[config.mk]
export PLATFORM = ihp-sg13g2
export DESIGN_NAME = hazard_grid_accumulator_flat
export DESIGN_NICKNAME = d
export VERILOG_FILES = /design/src/rtl/hazard_grid_accumulator_if.sv /design/src/rtl/hazard_grid_accumulator.sv /design/src/flat_wrapper.sv
export SDC_FILE = /design/constraint.sdc
export NUM_CORES = 1
export LEC_CHECK = 0
export BUFFER_PORTS_ARGS = -buffer_cell sg13g2_buf_2
export CORE_ASPECT_RATIO = 1.25
export CORE_MARGIN = 25
export CORE_UTILIZATION = 47
export CTS_CLUSTER_SIZE = 4
export DETAILED_ROUTE_END_ITERATION = 6
export MAX_ROUTING_LAYER = Metal4
export PLACE_DENSITY = 0.78
export SYNTH_ARGS = -nofsm -noshare
export SYNTH_HDL_FRONTEND = slang
export SYNTH_SLANG_ARGS = --single-unit
[constraint.sdc]
create_clock -name clk -period 2.5 [get_ports clk]
set_clock_uncertainty 0.2 [all_clocks]
set_input_delay 0.375 -clock clk [delete_from_list [all_inputs] [get_ports clk]]
set_output_delay 0.375 -clock clk [all_outputs]
set_load 0.02 [all_outputs]
[src/rtl/hazard_grid_accumulator_if.sv]
// rtl/hazard_grid_accumulator_if.sv - hazard box input and occupancy grid output bundle
interface hazard_grid_accumulator_if #(
  parameter int COORD_W     = 11,
  parameter int GRID_ROWS   = 4,
  parameter int GRID_COLS   = 8,
  parameter int MAX_HAZARDS = 16
);
  localparam int CNT_W = $clog2(MAX_HAZARDS + 1);

  logic                         hz_valid;
  logic                         hz_ready;
  logic [COORD_W-1:0]           hz_top;
  logic [COORD_W-1:0]           hz_left;
  logic [COORD_W-1:0]           hz_bottom;
  logic [COORD_W-1:0]           hz_right;
  logic                         hz_last;
  logic                         grid_valid;
  logic                         grid_ready;
  logic [GRID_ROWS*GRID_COLS-1:0] grid;
  logic [CNT_W-1:0]             hz_count;
  logic                         overflow;
  logic                         bad_box;

  modport slave (
    input  hz_valid, hz_top, hz_left, hz_bottom, hz_right, hz_last, grid_ready,
    output hz_ready, grid_valid, grid, hz_count, overflow, bad_box
  );

  modport master (
    output hz_valid, hz_top, hz_left, hz_bottom, hz_right, hz_last, grid_ready,
    input  hz_ready, grid_valid, grid, hz_count, overflow, bad_box
  );
endinterface

[src/rtl/hazard_grid_accumulator.sv]
// rtl/hazard_grid_accumulator.sv - paints hazard boxes into a row-major occupancy grid, one row per cycle
module hazard_grid_accumulator #(
  parameter int COORD_W     = 11,
  parameter int GRID_ROWS   = 4,
  parameter int GRID_COLS   = 8,
  parameter int CELL_SHIFT  = 3,
  parameter int MAX_HAZARDS = 16
) (
  input logic clk,
  input logic rst_n,
  hazard_grid_accumulator_if.slave bus
);
  localparam int RW = (GRID_ROWS > 1) ? $clog2(GRID_ROWS) : 1;
  localparam int CW = $clog2(MAX_HAZARDS + 1);
  localparam int N  = GRID_ROWS * GRID_COLS;

  typedef enum logic [1:0] {ACCEPT, PAINT, OUTPUT} state_t;

  state_t                 state;
  state_t                 next_state;
  logic                   active;
  logic                   ready;
  logic                   gvalid;
  logic [N-1:0]           grid_q;
  logic [CW-1:0]          count_q;
  logic                   over_q;
  logic                   bad_q;
  logic                   last_q;
  logic [RW-1:0]          cur_row;
  logic [RW-1:0]          end_row;
  logic [GRID_COLS-1:0]   col_mask;

  logic [COORD_W-1:0]     top_cell;
  logic [COORD_W-1:0]     left_cell;
  logic [COORD_W-1:0]     bottom_cell;
  logic [COORD_W-1:0]     right_cell;
  logic [COORD_W-1:0]     end_row_full;
  logic [COORD_W-1:0]     end_col_full;
  logic [GRID_COLS-1:0]   new_mask;
  logic                   is_bad;
  logic                   is_over;
  logic                   is_off;
  logic                   do_paint;
  logic                   accept;

  assign top_cell    = bus.hz_top    >> CELL_SHIFT;
  assign left_cell   = bus.hz_left   >> CELL_SHIFT;
  assign bottom_cell = bus.hz_bottom >> CELL_SHIFT;
  assign right_cell  = bus.hz_right  >> CELL_SHIFT;

  // Only the far edges are clamped; a near edge past the grid makes the box off-grid.
  assign end_row_full = (bottom_cell > COORD_W'(GRID_ROWS - 1)) ? COORD_W'(GRID_ROWS - 1) : bottom_cell;
  assign end_col_full = (right_cell  > COORD_W'(GRID_COLS - 1)) ? COORD_W'(GRID_COLS - 1) : right_cell;

  assign is_bad   = (bus.hz_top > bus.hz_bottom) || (bus.hz_left > bus.hz_right);
  assign is_over  = (count_q == CW'(MAX_HAZARDS));
  assign is_off   = (top_cell >= COORD_W'(GRID_ROWS)) || (left_cell >= COORD_W'(GRID_COLS));
  assign do_paint = !is_bad && !is_over && !is_off;
  assign accept   = bus.hz_valid && ready;

  always_comb begin
    new_mask = '0;
    for (int c = 0; c < GRID_COLS; c++) begin
      new_mask[c] = (COORD_W'(c) >= left_cell) && (COORD_W'(c) <= end_col_full);
    end
  end

  always_ff @(posedge clk or negedge rst_n) begin
    if (!rst_n) begin
      state <= ACCEPT;
    end else begin
      state <= next_state;
    end
  end

  always_comb begin
    next_state = state;
    ready      = 1'b0;
    gvalid     = 1'b0;
    case (state)
      ACCEPT: begin
        ready = active;
        if (bus.hz_valid && active) begin
          if (do_paint) begin
            next_state = PAINT;
          end else if (bus.hz_last) begin
            next_state = OUTPUT;
          end
        end
      end
      PAINT: begin
        if (cur_row == end_row) begin
          next_state = last_q ? OUTPUT : ACCEPT;
        end
      end
      OUTPUT: begin
        gvalid = 1'b1;
        if (bus.grid_ready) begin
          next_state = ACCEPT;
        end
      end
      default: next_state = ACCEPT;
    endcase
  end

  // Holds hz_ready low for the first cycle out of reset.
  always_ff @(posedge clk or negedge rst_n) begin
    if (!rst_n) begin
      active <= 1'b0;
    end else begin
      active <= 1'b1;
    end
  end

  always_ff @(posedge clk or negedge rst_n) begin
    if (!rst_n) begin
      grid_q   <= '0;
      count_q  <= '0;
      over_q   <= 1'b0;
      bad_q    <= 1'b0;
      last_q   <= 1'b0;
      cur_row  <= '0;
      end_row  <= '0;
      col_mask <= '0;
    end else begin
      case (state)
        ACCEPT: begin
          if (accept) begin
            last_q <= bus.hz_last;
            if (is_bad) begin
              bad_q <= 1'b1;
            end else if (is_over) begin
              over_q <= 1'b1;
            end else if (!is_off) begin
              count_q  <= count_q + CW'(1);
              cur_row  <= RW'(top_cell);
              end_row  <= RW'(end_row_full);
              col_mask <= new_mask;
            end
          end
        end
        PAINT: begin
          for (int r = 0; r < GRID_ROWS; r++) begin
            if (cur_row == RW'(r)) begin
              grid_q[r*GRID_COLS +: GRID_COLS] <= grid_q[r*GRID_COLS +: GRID_COLS] | col_mask;
            end
          end
          if (cur_row != end_row) begin
            cur_row <= cur_row + RW'(1);
          end
        end
        OUTPUT: begin
          if (bus.grid_ready) begin
            grid_q  <= '0;
            count_q <= '0;
            over_q  <= 1'b0;
            bad_q   <= 1'b0;
            last_q  <= 1'b0;
          end
        end
        default: ;
      endcase
    end
  end

  assign bus.hz_ready   = ready;
  assign bus.grid_valid = gvalid;
  assign bus.grid       = grid_q;
  assign bus.hz_count   = count_q;
  assign bus.overflow   = over_q;
  assign bus.bad_box    = bad_q;
endmodule

[src/flat_wrapper.sv]
// flat-port wrapper written by rule: the top's interface ports become plain ports
module hazard_grid_accumulator_flat 
#(
  parameter int COORD_W     = 11,
  parameter int GRID_ROWS   = 4,
  parameter int GRID_COLS   = 8,
  parameter int CELL_SHIFT  = 3,
  parameter int MAX_HAZARDS = 16
)
  (clk, rst_n, bus_hz_valid, bus_hz_top, bus_hz_left, bus_hz_bottom, bus_hz_right, bus_hz_last, bus_grid_ready, bus_hz_ready, bus_grid_valid, bus_grid, bus_hz_count, bus_overflow, bus_bad_box);
  hazard_grid_accumulator_if #(.COORD_W(COORD_W), .GRID_ROWS(GRID_ROWS), .GRID_COLS(GRID_COLS), .MAX_HAZARDS(MAX_HAZARDS)) bus_i ();
  input logic clk;
  input logic rst_n;
  input wire logic [$bits(bus_i.hz_valid)-1:0] bus_hz_valid;
  input wire logic [$bits(bus_i.hz_top)-1:0] bus_hz_top;
  input wire logic [$bits(bus_i.hz_left)-1:0] bus_hz_left;
  input wire logic [$bits(bus_i.hz_bottom)-1:0] bus_hz_bottom;
  input wire logic [$bits(bus_i.hz_right)-1:0] bus_hz_right;
  input wire logic [$bits(bus_i.hz_last)-1:0] bus_hz_last;
  input wire logic [$bits(bus_i.grid_ready)-1:0] bus_grid_ready;
  output wire logic [$bits(bus_i.hz_ready)-1:0] bus_hz_ready;
  output wire logic [$bits(bus_i.grid_valid)-1:0] bus_grid_valid;
  output wire logic [$bits(bus_i.grid)-1:0] bus_grid;
  output wire logic [$bits(bus_i.hz_count)-1:0] bus_hz_count;
  output wire logic [$bits(bus_i.overflow)-1:0] bus_overflow;
  output wire logic [$bits(bus_i.bad_box)-1:0] bus_bad_box;
  assign bus_i.hz_valid = bus_hz_valid;
  assign bus_i.hz_top = bus_hz_top;
  assign bus_i.hz_left = bus_hz_left;
  assign bus_i.hz_bottom = bus_hz_bottom;
  assign bus_i.hz_right = bus_hz_right;
  assign bus_i.hz_last = bus_hz_last;
  assign bus_i.grid_ready = bus_grid_ready;
  assign bus_hz_ready = bus_i.hz_ready;
  assign bus_grid_valid = bus_i.grid_valid;
  assign bus_grid = bus_i.grid;
  assign bus_hz_count = bus_i.hz_count;
  assign bus_overflow = bus_i.overflow;
  assign bus_bad_box = bus_i.bad_box;
  hazard_grid_accumulator #(.COORD_W(COORD_W), .GRID_ROWS(GRID_ROWS), .GRID_COLS(GRID_COLS), .CELL_SHIFT(CELL_SHIFT), .MAX_HAZARDS(MAX_HAZARDS)) u_core (.clk(clk), .rst_n(rst_n), .bus(bus_i));
endmodule
### Word level (Yosys, flattened, before mapping)

Cells that the tools add are included.

* bits in registers: 55
* bits in latches: 0
* RAM bits: 0
* ROM bits: 0
* bits of input ports: 49
* memories kept: 0

* add/sub/neg operators: 2
* multipliers: 0
* divide/modulo/power cells: 0
* $lt $le $gt $ge: 21
* equal/unequal tests: 23
* shifts and indexed selects: 0
* mux-type cells: 39
* bitwise operators: 7
* reductions and logical operators: 32

Operators with widths (count)
* case mux 32 bit (2 select lines): 1
* <= comparator 3 x 11 -> 1 bit (first input constant): 4
* 2-to-1 mux 8 bit: 5
* >= comparator 3 x 8 -> 1 bit (first input constant): 4
* 2-to-1 mux 32 bit: 1
* OR 8 bit: 4
* 2-to-1 mux 5 bit: 5
* 2-to-1 mux 2 bit: 12
* greater-than comparator 11 bit: 2
* <= comparator 2 x 11 -> 1 bit (first input constant): 2
* != test 2 x 1 -> 1 bit (second input constant): 10
* >= comparator 1 x 8 -> 1 bit (first input constant): 2
* >= comparator 2 x 8 -> 1 bit (first input constant): 2
* AND reduction 3 bit: 5
* AND reduction 6 bit: 2
* <= comparator 1 x 11 -> 1 bit (first input constant): 1
* logical AND 1 bit: 11
* case mux 5 bit (2 select lines): 1
* AND reduction 5 bit: 2
* 2-to-1 mux 1 bit: 9
* >= comparator 8 x 3 -> 1 bit (second input constant): 1
* >= comparator 8 x 4 -> 1 bit (second input constant): 1
* greater-than comparator 8 x 2 -> 1 bit (second input constant): 1
* greater-than comparator 8 x 3 -> 1 bit (second input constant): 1
* other kinds (18): 35

### Logic depth before layout (Yosys ltp)

Gate-level depths: netlist (run 1).

* depth after elaboration: 8
* depth in mapped cells: 9

### Worst setup path before layout (run 1)

Ideal clock, no wire load.

* kind: input to register
* start: input bus_hz_left[7]
* end: register u_core.col_mask[3]
* data arrival time: 1.517 ns
* data required time: 2.178 ns
* setup slack: 0.661 ns
* stages: 8
* buffers on the path: 1
* cells stage by stage: nor4_2 nor2b_2 nand4_1 nor3_2 o21ai_1 a21oi_2 buf_8 mux2_1

* word-level cells in the longest chain between the ends: 4

RTL lines
* start: declaration: line flat_wrapper.sv:16 `input wire logic [$bits(bus_i.hz_left)-1:0] bus_hz_left;`
* greater-than comparator 11 bit or >= comparator 8 x 4 -> 1 bit (tied branches): line hazard_grid_accumulator.sv:55, hazard_grid_accumulator.sv:57
* logical OR 1 bit (on tied branches): line hazard_grid_accumulator.sv:55, hazard_grid_accumulator.sv:57
* NOT 1 bit (no line)
* AND reduction 5 bit (no line)
* end signal: assignment: line hazard_grid_accumulator.sv:138 `col_mask <= new_mask;`
* end: declaration: line hazard_grid_accumulator.sv:31 `logic [GRID_COLS-1:0] col_mask;`

Several ways; a longest one is shown, not always the timed one.
A chain may end at the register's enable or synchronous reset.

### Final worst setup path (run 1)

* start: input bus_hz_left[7]
* end: register u_core.col_mask[1]

The elaborated chain is that of the path after synthesis.

==> impl_metrics.py, run 1 <==
metrics = {
    "status": {
        "status": "finished, final reports clean",
    },
    "finish": {
        "finalNonFillerCells": 457,
        "drive_gt1_share_pct": 23.2,
        "num_antenna_cells": 0,
        "nets": 507,
        "areaGrowthSynthToFinish_pct": 18.2,
    },
    "timing": {
        "fmax_ghz": 0.533,
        "hold_viol": 0,
        "slew_violations": 0,
        "setup_tns_ns": 0,
        "min_period_over_period_pct": 75.1,
        "tightestPinTransition_ns": 0.570,
        "max_slew_margin_pct": 77.2,
        "layout_min_cycle_time_ns": 1.88,
        "rsz0062_at_grt": "false",
        "fanout_violations": 0,
        "setup_violations": 0,
        "worst_slack_ns": 0.623,
    },
    "place": {
        "place_inst": 447,
        "port_buffers": 89,
        "place.gp.congestion": 0.678,
        "place_worst_setup_slack_ns": 0.381,
        "hpwl_mm": 10.0,
    },
    "min_path": {
        "hold_class": "flop to flop",
        "holdPathStages": 2,
        "hp-start": "u_core.bus.grid[26]$_DFFE_PN0P_",
    },
    "job": {
        "drv_cap": 0,
    },
    "grt": {
        "grt_pass1_wl_mm": 18.5,
        "gr-total-overflow": 0,
        "grt_start_max_net_pins": 9,
        "track_usage_pct": 9.13,
        "antenna_found_initial": 0,
        "grt_pass1_vias": 2841,
    },
    "floorplan": {
        "die_area_um2": 24900,
        "die_h_um": 170,
        "fp.coreArea_um2": 11200,
        "io_pins": 90,
        "initial_core_util_pct": 48.6,
        "fp.dieW_um": 146,
        "nWellTaps": 0,
        "rows": 31,
    },
    "cts": {
        "ctsRootBufferMaster": "buf_4",
        "cts_resized": 0,
        "clock_path_buffers": 2,
        "htreeDepth": 3,
        "cts_tree": "built",
        "clk_pin_slew_worst_paths_ns": 0.05,
        "cts_setup_buffers": 0,
        "cts_buffers": 9,
        "cts_hold_buf": 0,
        "clkLatencyLatePin_ns": 0.23,
        "numClockSinks": 55,
    },
    "critical_path": {
        "crit_path_start_kind": "input port",
        "cp_max_fo": 8,
        "arrival_ns": 1.79,
        "critPathKind": "input port to flop",
        "reg2reg_from": "u_core.bus.hz_count[1]$_DFFE_PN0P_",
        "worst_setup_path_end_kind": "flop",
        "startpoint": "bus_hz_left[7]",
        "critPathRequiredTime_ns": 2.41,
        "reg2reg_depth": 8,
    },
    "route": {
        "dr.pass1.iters": 4,
        "remaining_drc_errors": 0,
        "metal2Wirelength_mm": 6.61,
        "wl_metal4_um": 186,
        "drt_iter0_drc": 163,
        "post_drt_wl_per_cell_um": 26.4,
        "ant_nets": 0,
        "vias_per_cell": 6.06,
        "drt-total-wl_mm": 12.1,
        "wl_metal3_mm": 5.30,
        "vias": 2771,
    },
    "yosys": {
        "syn-num-nets": 398,
        "yosys_register_bits": 55,
        "synth_area_per_cell_um2": 15.6,
        "synth_cell_types": 32,
        "synth_area_um2": 5450,
        "yosysWarnings": 1,
        "ys_seq_area_share_pct": 49.5,
        "ys.flop_type": "dfrbpq_1",
        "synthCells": 349,
    },
    "power": {
        "p_total_mw": 1.75,
        "p_per_area_nw_per_um2": 272,
        "p_leak_nw": 325,
        "peakVddDrop_v": 0.00243,
    },
}
-- placed cells by master, fill, tap and decap left out, types with 4 or more instances in the layout --
cell type | netlist | final
a21o_1 | 7 | 7
a21oi_1 | 48 | 48
a221oi_1 | 7 | 7
a22oi_1 | 4 | 4
buf_1 | 8 | 18
buf_2 | 0 | 89
buf_4 | 0 | 9
dfrbpq_1 | 55 | 55
inv_1 | 20 | 21
mux2_1 | 5 | 5
nand2_1 | 21 | 21
nand2b_1 | 18 | 18
nand3_1 | 13 | 13
nand3b_1 | 5 | 5
nand4_1 | 6 | 6
nor2_1 | 53 | 53
nor2b_1 | 16 | 16
nor3_1 | 7 | 7
nor4_1 | 7 | 7
o21ai_1 | 20 | 20
xnor2_1 | 4 | 4
-- cells by family (layout without fill, tap and decap cells) --
family | after synthesis | count (layout) | share of synthesized area (%)
simple gates | 162 | 162 | 26.4
compound gates | 88 | 88 | 16.2
flops | 55 | 55 | 49.5
buf+inv | 29 | 137 | 3.50
mux | 8 | 8 | 2.77
xor+xnor | 6 | 6 | 1.60
other cells | 1 | 1 | 0.133
-- state kept, by name, indices dropped and copies added, names as in the netlist --
| register | count |
|---|---|
| u_core.last_q | 1 |
| u_core.bus.grid | 32 |
| u_core.bus.hz_count | 5 |
| u_core.cur_row | 2 |
| u_core.state | 2 |
| u_core.end_row | 2 |
| u_core.bus.bad_box | 1 |
| u_core.bus.overflow | 1 |
| u_core.col_mask | 8 |
| u_core.active | 1 |
-- cells in the mapped netlist, drive strengths merged (4+ instances only) --
cell	instances	area [µm²]
a22oi	4	43.4
mux2	8	151
a21o	7	88.9
o21ai	20	181
nor4	8	98.0
nor2b	17	158
nand4	6	65.3
nand3	13	118
nor3	8	79.8
a21oi	50	464
nand3b	5	63.5
nand2	21	152
nor2	53	385
buf	9	81.6
inv	20	109
dfrbpq	55	2690
xnor2	4	58.1
nand2b	18	163
a221oi	7	102
-- worst max-delay path: stages --
cell	delay [ns]
buf_2	0.07
nor4_2	0.13
nor2b_2	0.16
nand4_1	0.30
nor3_2	0.14
o21ai_1	0.08
a21oi_2	0.10
buf_1	0.21
mux2_2	0.22
-- metrics by stage --
| stage | utilization, % | hold WS (ns) | cell area [µm²] |
|---|---|---|---|
| 3_5_place_dp | 56.3 | 0.0747 | 6300 |
| 6_report | 57.5 | 0.0874 | 6440 |
| 3_3_place_gp | 56.3 | 0.0714 | 6300 |
| 5_1_grt | 57.5 | 0.0988 | 6440 |
| 4_1_cts | 57.5 | 0.0886 | 6440 |
| 2_1_floorplan | - | 0.0763 | 5450 |
-- worst paths after layout --
kind / end / slack, ns
min: u_core.bus.grid[26]$_DFFE_PN0P_ / 0.09
max reg2reg: u_core.col_mask[1]$_DFFE_PN0P_ / 0.68
max in group asynchronous: u_core.bus.grid[18]$_DFFE_PN0P_ / 1.33
min reg2reg: u_core.bus.grid[26]$_DFFE_PN0P_ / 0.09
max: u_core.col_mask[1]$_DFFE_PN0P_ / 0.62
min in group asynchronous: u_core.bus.bad_box$_DFFE_PN0P_ / 0.17
-- where the power goes --
part | switching [mW] | internal (mW) | total, mW
clock | 0.176 | 0.134 | 0.310
sequential | 0.0124 | 1.23 | 1.24
combinational | 0.120 | 0.0802 | 0.200
-- per-layer routing --
layer | vias to the layer above | global-route usage, % | share of wire [%]
Metal3 | 46 | 9.86 | 44
Metal5 | - | - | 0
Metal2 | 1247 | 17.2 | 55
Metal1 | 1478 | - | -
Metal4 | 0 | 0.0373 | 1.5
-- final cells by class --
cell class	instances	area (µm²)
flip-flops and latches	55	2690
multi-input cells	264	2550
repair buffers	107	938
fillers	631	4760
clock buffers	9	131
clock inverters	1	5.44
inverters	20	109
tie cells	1	7.26
(Power assumes the default switching activity.)
==> inputs of run 2 (changes only) <==
- ABC_AREA: not set -> 1
- PLACE_DENSITY: 0.78 -> 0.81
- clock period: 2.5 -> 1.7 ns (I/O delays scaled with it)
==> run 2 against run 1 <==
  * Cell count is 8.5% higher
  * Design area is 0.48% higher
  * Clock power is 45% higher
  * Area after synthesis is 1.1% lower
  * Synthesized cell count is 9.2% higher
  * Non-clock buffer count is 6 higher
  * Sequential power is 56% higher
  * Flip-flop and latch count stayed put
  * First-iteration DRC count is 14% lower
  * Setup slack worse by 0.39 ns
  * Largest cell class unchanged
  * Largest power group unchanged
==> impl_metrics.py, run 2 <==
metrics = {
    "timing": {
        "fanout_violations": 0,
        "setup_violations": 0,
        "min_period_over_period_pct": 86.2,
        "max_slew_margin_pct": 85.2,
        "setup_tns_ns": 0,
        "worst_hold_slack_ns": 0.0520,
        "slew_violations": 0,
        "hold_viol": 0,
        "fmax_ghz": 0.682,
        "tightestPinTransition_ns": 0.371,
        "layout_min_cycle_time_ns": 1.47,
        "rsz0062_at_grt": "false",
        "worst_slack_ns": 0.234,
    },
    "yosys": {
        "synthTopCellsByArea": "dfrbpq_1 (50%), nand2_1 (8.0%), nor2_1 (7.7%), a21oi_1 (6.2%), o21ai_1 (5.7%)",
        "ys_seq_area_share_pct": 50.0,
        "synth_area_per_cell_um2": 14.1,
        "yosys_register_bits": 55,
        "synth_cell_types": 28,
        "synthCells": 381,
        "ys.flop_type": "dfrbpq_1",
        "synth_area_um2": 5390,
        "yosysWarnings": 1,
        "yosys-top-cells-count": "nand2_1 (59), nor2_1 (57), dfrbpq_1 (55)",
        "yosysMostFrequentCell": "nand2_1",
        "synth_top_area_cell": "dfrbpq_1",
        "syn-num-nets": 430,
        "yosysTopAreaCellShare_pct": 50.0,
    },
    "floorplan": {
        "die_area_um2": 24700,
        "die_h_um": 170,
        "rows": 31,
        "nWellTaps": 0,
        "initial_core_util_pct": 48.4,
        "io_pins": 90,
        "fp.coreArea_um2": 11100,
        "fp.dieW_um": 146,
    },
    "cts": {
        "cts_hold_buf": 1,
        "clock_path_buffers": 2,
        "cts_tree": "built",
        "cts_resized": 0,
        "clkLatencyLatePin_ns": 0.23,
        "numClockSinks": 55,
        "clk_pin_slew_worst_paths_ns": 0.05,
        "htreeDepth": 3,
        "ctsRootBufferMaster": "buf_4",
        "cts_buffers": 9,
        "cts_setup_buffers": 0,
    },
    "finish": {
        "largest_register_ffs": 32,
        "num_antenna_cells": 0,
        "fill_cells": 609,
        "layout_commonest_cell": "buf_2",
        "nets": 546,
        "areaGrowthSynthToFinish_pct": 20.1,
        "drive_gt1_share_pct": 27.2,
        "finalInstanceArea_um2": 6470,
        "final_core_util_pct": 58.1,
        "layout_common_cells": "buf_2 (92), nand2_1 (59), nor2_1 (57), dfrbpq_1 (55), inv_1 (45)",
    },
    "power": {
        "p_int_mw": 2.30,
        "p_leak_nw": 328,
        "peakVddDrop_v": 0.00510,
        "p_switching_mw": 0.660,
        "pwr-share-seq_pct": 65.4,
        "clkPwrFrac_pct": 15.2,
        "switching_share_pct": 22.3,
        "p_per_area_nw_per_um2": 458,
        "comb_power_share_pct": 19.5,
    },
    "grt": {
        "track_usage_pct": 9.17,
        "gr-total-overflow": 0,
        "grt_start_max_net_pins": 9,
        "grt_pass1_vias": 2882,
        "antenna_found_initial": 0,
        "grt_pass1_wl_mm": 18.5,
    },
    "status": {
        "status": "finished, final reports clean",
    },
    "critical_path": {
        "crit_path_start_kind": "flop",
        "critPathKind": "flop to flop",
        "worst_setup_path_end_kind": "flop",
        "cp_max_fo": 8,
        "arrival_ns": 1.38,
        "critPathRequiredTime_ns": 1.61,
    },
    "place": {
        "hpwl_mm": 9.93,
        "port_buffers": 89,
        "place_worst_setup_slack_ns": 0.00182,
        "place.gp.congestion": 0.721,
        "placed_area_um2": 6320,
    },
    "route": {
        "ant_nets": 0,
        "vias_per_cell": 5.73,
        "drt-total-wl_mm": 11.8,
        "post_drt_wl_per_cell_um": 23.8,
        "remaining_drc_errors": 0,
        "drt_iter0_drc": 140,
        "vias": 2843,
        "dr.pass1.iters": 4,
    },
    "job": {
        "drv_cap": 0,
    },
    "min_path": {
        "hold_class": "input port to async pin",
    },
}
[run 2: cell types whose count changed in the layout (fill, tap and decap cells not counted), moves of 12 or more]
cell,delta
nand2_1,+38
inv_1,+24
nand2_2,+15
o21ai_1,+14
nand2b_1,-13
nor2b_1,-12
[run 2: through the flow]
step | cells | total power [mW]
after floorplan | 381 | 2.29
final | 496 | 2.96
after global placement | 485 | 2.52
after global routing | 496 | 3.10
after detailed placement | 485 | 2.54
after CTS | 496 | 2.98
[run 2: power by group through the flow]
stage          Sequential, mW  Combinational [mW]  Clock [mW]
5_1_grt                  1.94               0.644       0.514
3_5_place_dp             1.96               0.580           0
6_report                 1.94               0.577       0.449
2_1_floorplan            2.00               0.286           0
4_1_cts                  1.94               0.583       0.465
3_3_place_gp             1.96               0.567           0
[run 2: area by class of cell]
class | instances | area, µm² | area share [%]
Timing Repair Buffer | 113 | 1020 | 15.8
Clock buffer | 9 | 131 | 2.02
Tie cell | 1 | 7.26 | 0.112
Multi-Input combinational cell | 263 | 2290 | 35.4
Sequential cell | 55 | 2690 | 41.7
Inverter | 54 | 319 | 4.94
Clock inverter | 1 | 5.44 | 0.0842
[run 2: kinds of logic after synthesis]
| family | count (synthesis) | synth area share, % |
|---|---|---|
| simple gates | 178 | 27.3 |
| compound gates | 82 | 14.5 |
| buf+inv | 62 | 7.28 |
| flops | 55 | 50.0 |
| xor+xnor | 3 | 0.809 |
| other cells | 1 | 0.135 |
[run 2: worst paths after layout]
check                                                      to  slack [ns]  cells past startpoint                      startpoint
max in group asynchronous     u_core.bus.grid[23]$_DFFE_PN0P_        0.75                      3                           rst_n
setup / recovery              u_core.bus.grid[24]$_DFFE_PN0P_        0.23                      7     u_core.state[1]$_DFFE_PN0P_
setup reg to reg              u_core.bus.grid[24]$_DFFE_PN0P_        0.23                      7     u_core.state[1]$_DFFE_PN0P_
min in group clk               u_core.col_mask[0]$_DFFE_PN0P_        0.06                      4                  bus_hz_left[3]
hold reg to reg                u_core.bus.grid[8]$_DFFE_PN0P_        0.09                      2  u_core.bus.grid[8]$_DFFE_PN0P_
hold / removal             u_core.bus.hz_count[2]$_DFFE_PN0P_        0.05                      1                           rst_n
[run 2: critical path, cell delays in order, from the launching register on]
cell and delay (ns):
dfrbpq_1 0.22, inv_1 0.08, nor2_2 0.12, inv_1 0.14, nor2_1 0.12, buf_1 0.19
buf_1 0.21, nor2_1 0.08
[run 2: per-layer routing]
metal / up-vias / GRT usage, % / wire [µm]
Metal5: - / - / 0
Metal2: 1270 / 17.1 / 6270
Metal1: 1505 / - / -
Metal3: 68 / 9.92 / 5060
Metal4: 0 / 0.206 / 484
==> inputs of run 3 (changes only) <==
- ABC_AREA: 1 -> not set
- CORE_UTILIZATION: 47 -> 40
- PLACE_DENSITY: 0.81 -> 0.71
==> run 3 against run 2 <==
  * Setup slack lost 0.10 ns
  * Critical endpoint is now u_core.bus.bad_box$_DFFE_PN0P_
  * Clock-buffer cell count did not move
  * First-iteration DRC count unchanged
  * Sequential share of layout area decreased by 1.7 points
  * Critical path depth up 3
  * Global-route usage fell by 0.28 points
  * Total power shrank 13%
  * Flip-flop and latch count unchanged
==> impl_metrics.py, run 3 (synthesis results as in run 1) <==
metrics = {
    "cts": {
        "cts_resized": 0,
        "clk_pin_slew_worst_paths_ns": 0.05,
        "cts_tree": "built",
        "clock_path_buffers": 2,
        "cts_buffers": 9,
        "cts_setup_buffers": 0,
        "cts_hold_buf": 0,
        "ctsRootBufferMaster": "buf_4",
        "htreeDepth": 3,
        "numClockSinks": 55,
        "clkLatencyLatePin_ns": 0.23,
    },
    "grt": {
        "gr-total-overflow": 0,
        "grt_pass1_wl_mm": 20.6,
        "grt_start_max_net_pins": 9,
        "grt_pass1_vias": 3001,
        "antenna_found_initial": 0,
        "track_usage_pct": 8.88,
    },
    "critical_path": {
        "cp_max_fo": 5,
        "r2r_end": "u_core.bus.grid[25]$_DFFE_PN0P_",
        "crit_path_start_kind": "input port",
        "arrival_ns": 1.48,
        "critPathRequiredTime_ns": 1.61,
        "critPathKind": "input port to flop",
        "rrSetupSlack_ns": 0.14,
        "worst_setup_path_end_kind": "flop",
        "reg2reg_depth": 7,
        "reg2reg_from": "u_core.state[1]$_DFFE_PN0P_",
    },
    "finish": {
        "finalInstanceArea_um2": 6750,
        "drive_gt1_share_pct": 23.0,
        "num_antenna_cells": 0,
        "layout_common_cells": "buf_2 (95), dfrbpq_1 (55), nor2_1 (53), a21oi_1 (48), buf_1 (48)",
        "nets": 545,
        "areaGrowthSynthToFinish_pct": 23.9,
        "largest_register_ffs": 32,
        "final_core_util_pct": 50.6,
        "fill_cells": 805,
        "layout_commonest_cell": "buf_2",
    },
    "floorplan": {
        "nWellTaps": 0,
        "die_area_um2": 27900,
        "fp.dieW_um": 154,
        "initial_core_util_pct": 40.9,
        "rows": 34,
        "die_h_um": 180,
        "fp.coreArea_um2": 13300,
        "io_pins": 90,
    },
    "route": {
        "post_drt_wl_per_cell_um": 26.6,
        "drt-total-wl_mm": 13.2,
        "remaining_drc_errors": 0,
        "ant_nets": 0,
        "vias": 2986,
        "drt_iter0_drc": 140,
        "dr.pass1.iters": 4,
        "vias_per_cell": 6.03,
    },
    "min_path": {
        "holdPathStages": 3,
        "hold_class": "input port to flop",
        "worst_hold_path.endpoint": "u_core.last_q$_DFFE_PN0P_",
        "hp-start": "bus_hz_last",
    },
    "status": {
        "status": "finished, final reports clean",
    },
    "timing": {
        "fanout_violations": 0,
        "rsz0062_at_grt": "false",
        "hold_viol": 0,
        "fmax_ghz": 0.638,
        "setup_violations": 0,
        "slew_violations": 0,
        "layout_min_cycle_time_ns": 1.57,
        "tightestPinTransition_ns": 0.491,
        "worst_hold_slack_ns": 0.0294,
        "max_slew_margin_pct": 80.4,
        "min_period_over_period_pct": 92.1,
    },
    "place": {
        "place.gp.congestion": 0.682,
        "placed_area_um2": 6610,
        "port_buffers": 89,
        "hpwl_mm": 11.1,
    },
    "job": {
        "drv_cap": 0,
    },
    "power": {
        "p_leak_nw": 438,
        "peakVddDrop_v": 0.00375,
        "p_per_area_nw_per_um2": 384,
    },
}
[run 3: changes by cell type in the layout (fill, tap and decap cells not counted), moves of 6 or more]
cell	change
nand2_2	-15
nor2_2	-6
nand2_1	-38
nor2b_1	+12
inv_1	-24
nand2b_1	+13
a21oi_1	+11
inv_2	-8
buf_1	+30
o21ai_1	-14
[run 3: critical path, stage by stage]
cell     delay (ns)
buf_2          0.06
nor2b_1        0.08
nor4_1         0.21
nand4_1        0.14
nor3_1         0.13
a21oi_1        0.11
buf_1          0.11
a21o_1         0.17
o21ai_1        0.10
a21o_1         0.12
[run 3: power by group]
group	switching [mW]	internal, mW
clock network	0.259	0.197
logic	0.182	0.131
registers	0.0181	1.80
[run 3: through the flow]
step,setup TNS [ns],power (mW),worst slack [ns],cells
after global routing,0,2.68,0.00802,495
final,0,2.59,0.133,495
after detailed placement,-0.801,2.16,-0.0981,485
after CTS,0,2.60,0.135,495
after floorplan,0,1.99,0.000611,349
after global placement,-0.197,2.15,-0.0377,485
[run 3: layer usage]
layer	global-route usage [%]	up-vias	wire length [µm]	share of wire [%]
Metal1	-	1556	-	-
Metal2	17.3	1343	7250	55
Metal3	9.11	87	5390	41
Metal4	0.128	0	519	3.9
Metal5	-	-	0	0
[run 3: cell type report]
class,instances,area (µm²),area share (%)
inverter,20,109,1.61
clock inverter,1,5.44,0.0807
clock buffer,9,131,1.94
multi-input combinational,264,2550,37.8
timing repair buffer,145,1250,18.5
sequential,55,2690,39.9
tie,1,7.26,0.108
[run 3: worst max-delay path by stage]
stage / from / slack, ns / to
global placement: bus_hz_top[8] / -0.04 / u_core.bus.hz_count[4]$_DFFE_PN0P_
detailed placement: bus_hz_top[8] / -0.1 / u_core.bus.hz_count[4]$_DFFE_PN0P_
global route: u_core.bus.hz_count[1]$_DFFE_PN0P_ / 0.008 / u_core.bus.hz_count[4]$_DFFE_PN0P_
floorplan: bus_hz_left[7] / 0.0006 / u_core.col_mask[3]$_DFFE_PN0P_
CTS: u_core.bus.hz_count[1]$_DFFE_PN0P_ / 0.13 / u_core.bus.hz_count[4]$_DFFE_PN0P_
finish: bus_hz_top[4] / 0.13 / u_core.bus.bad_box$_DFFE_PN0P_
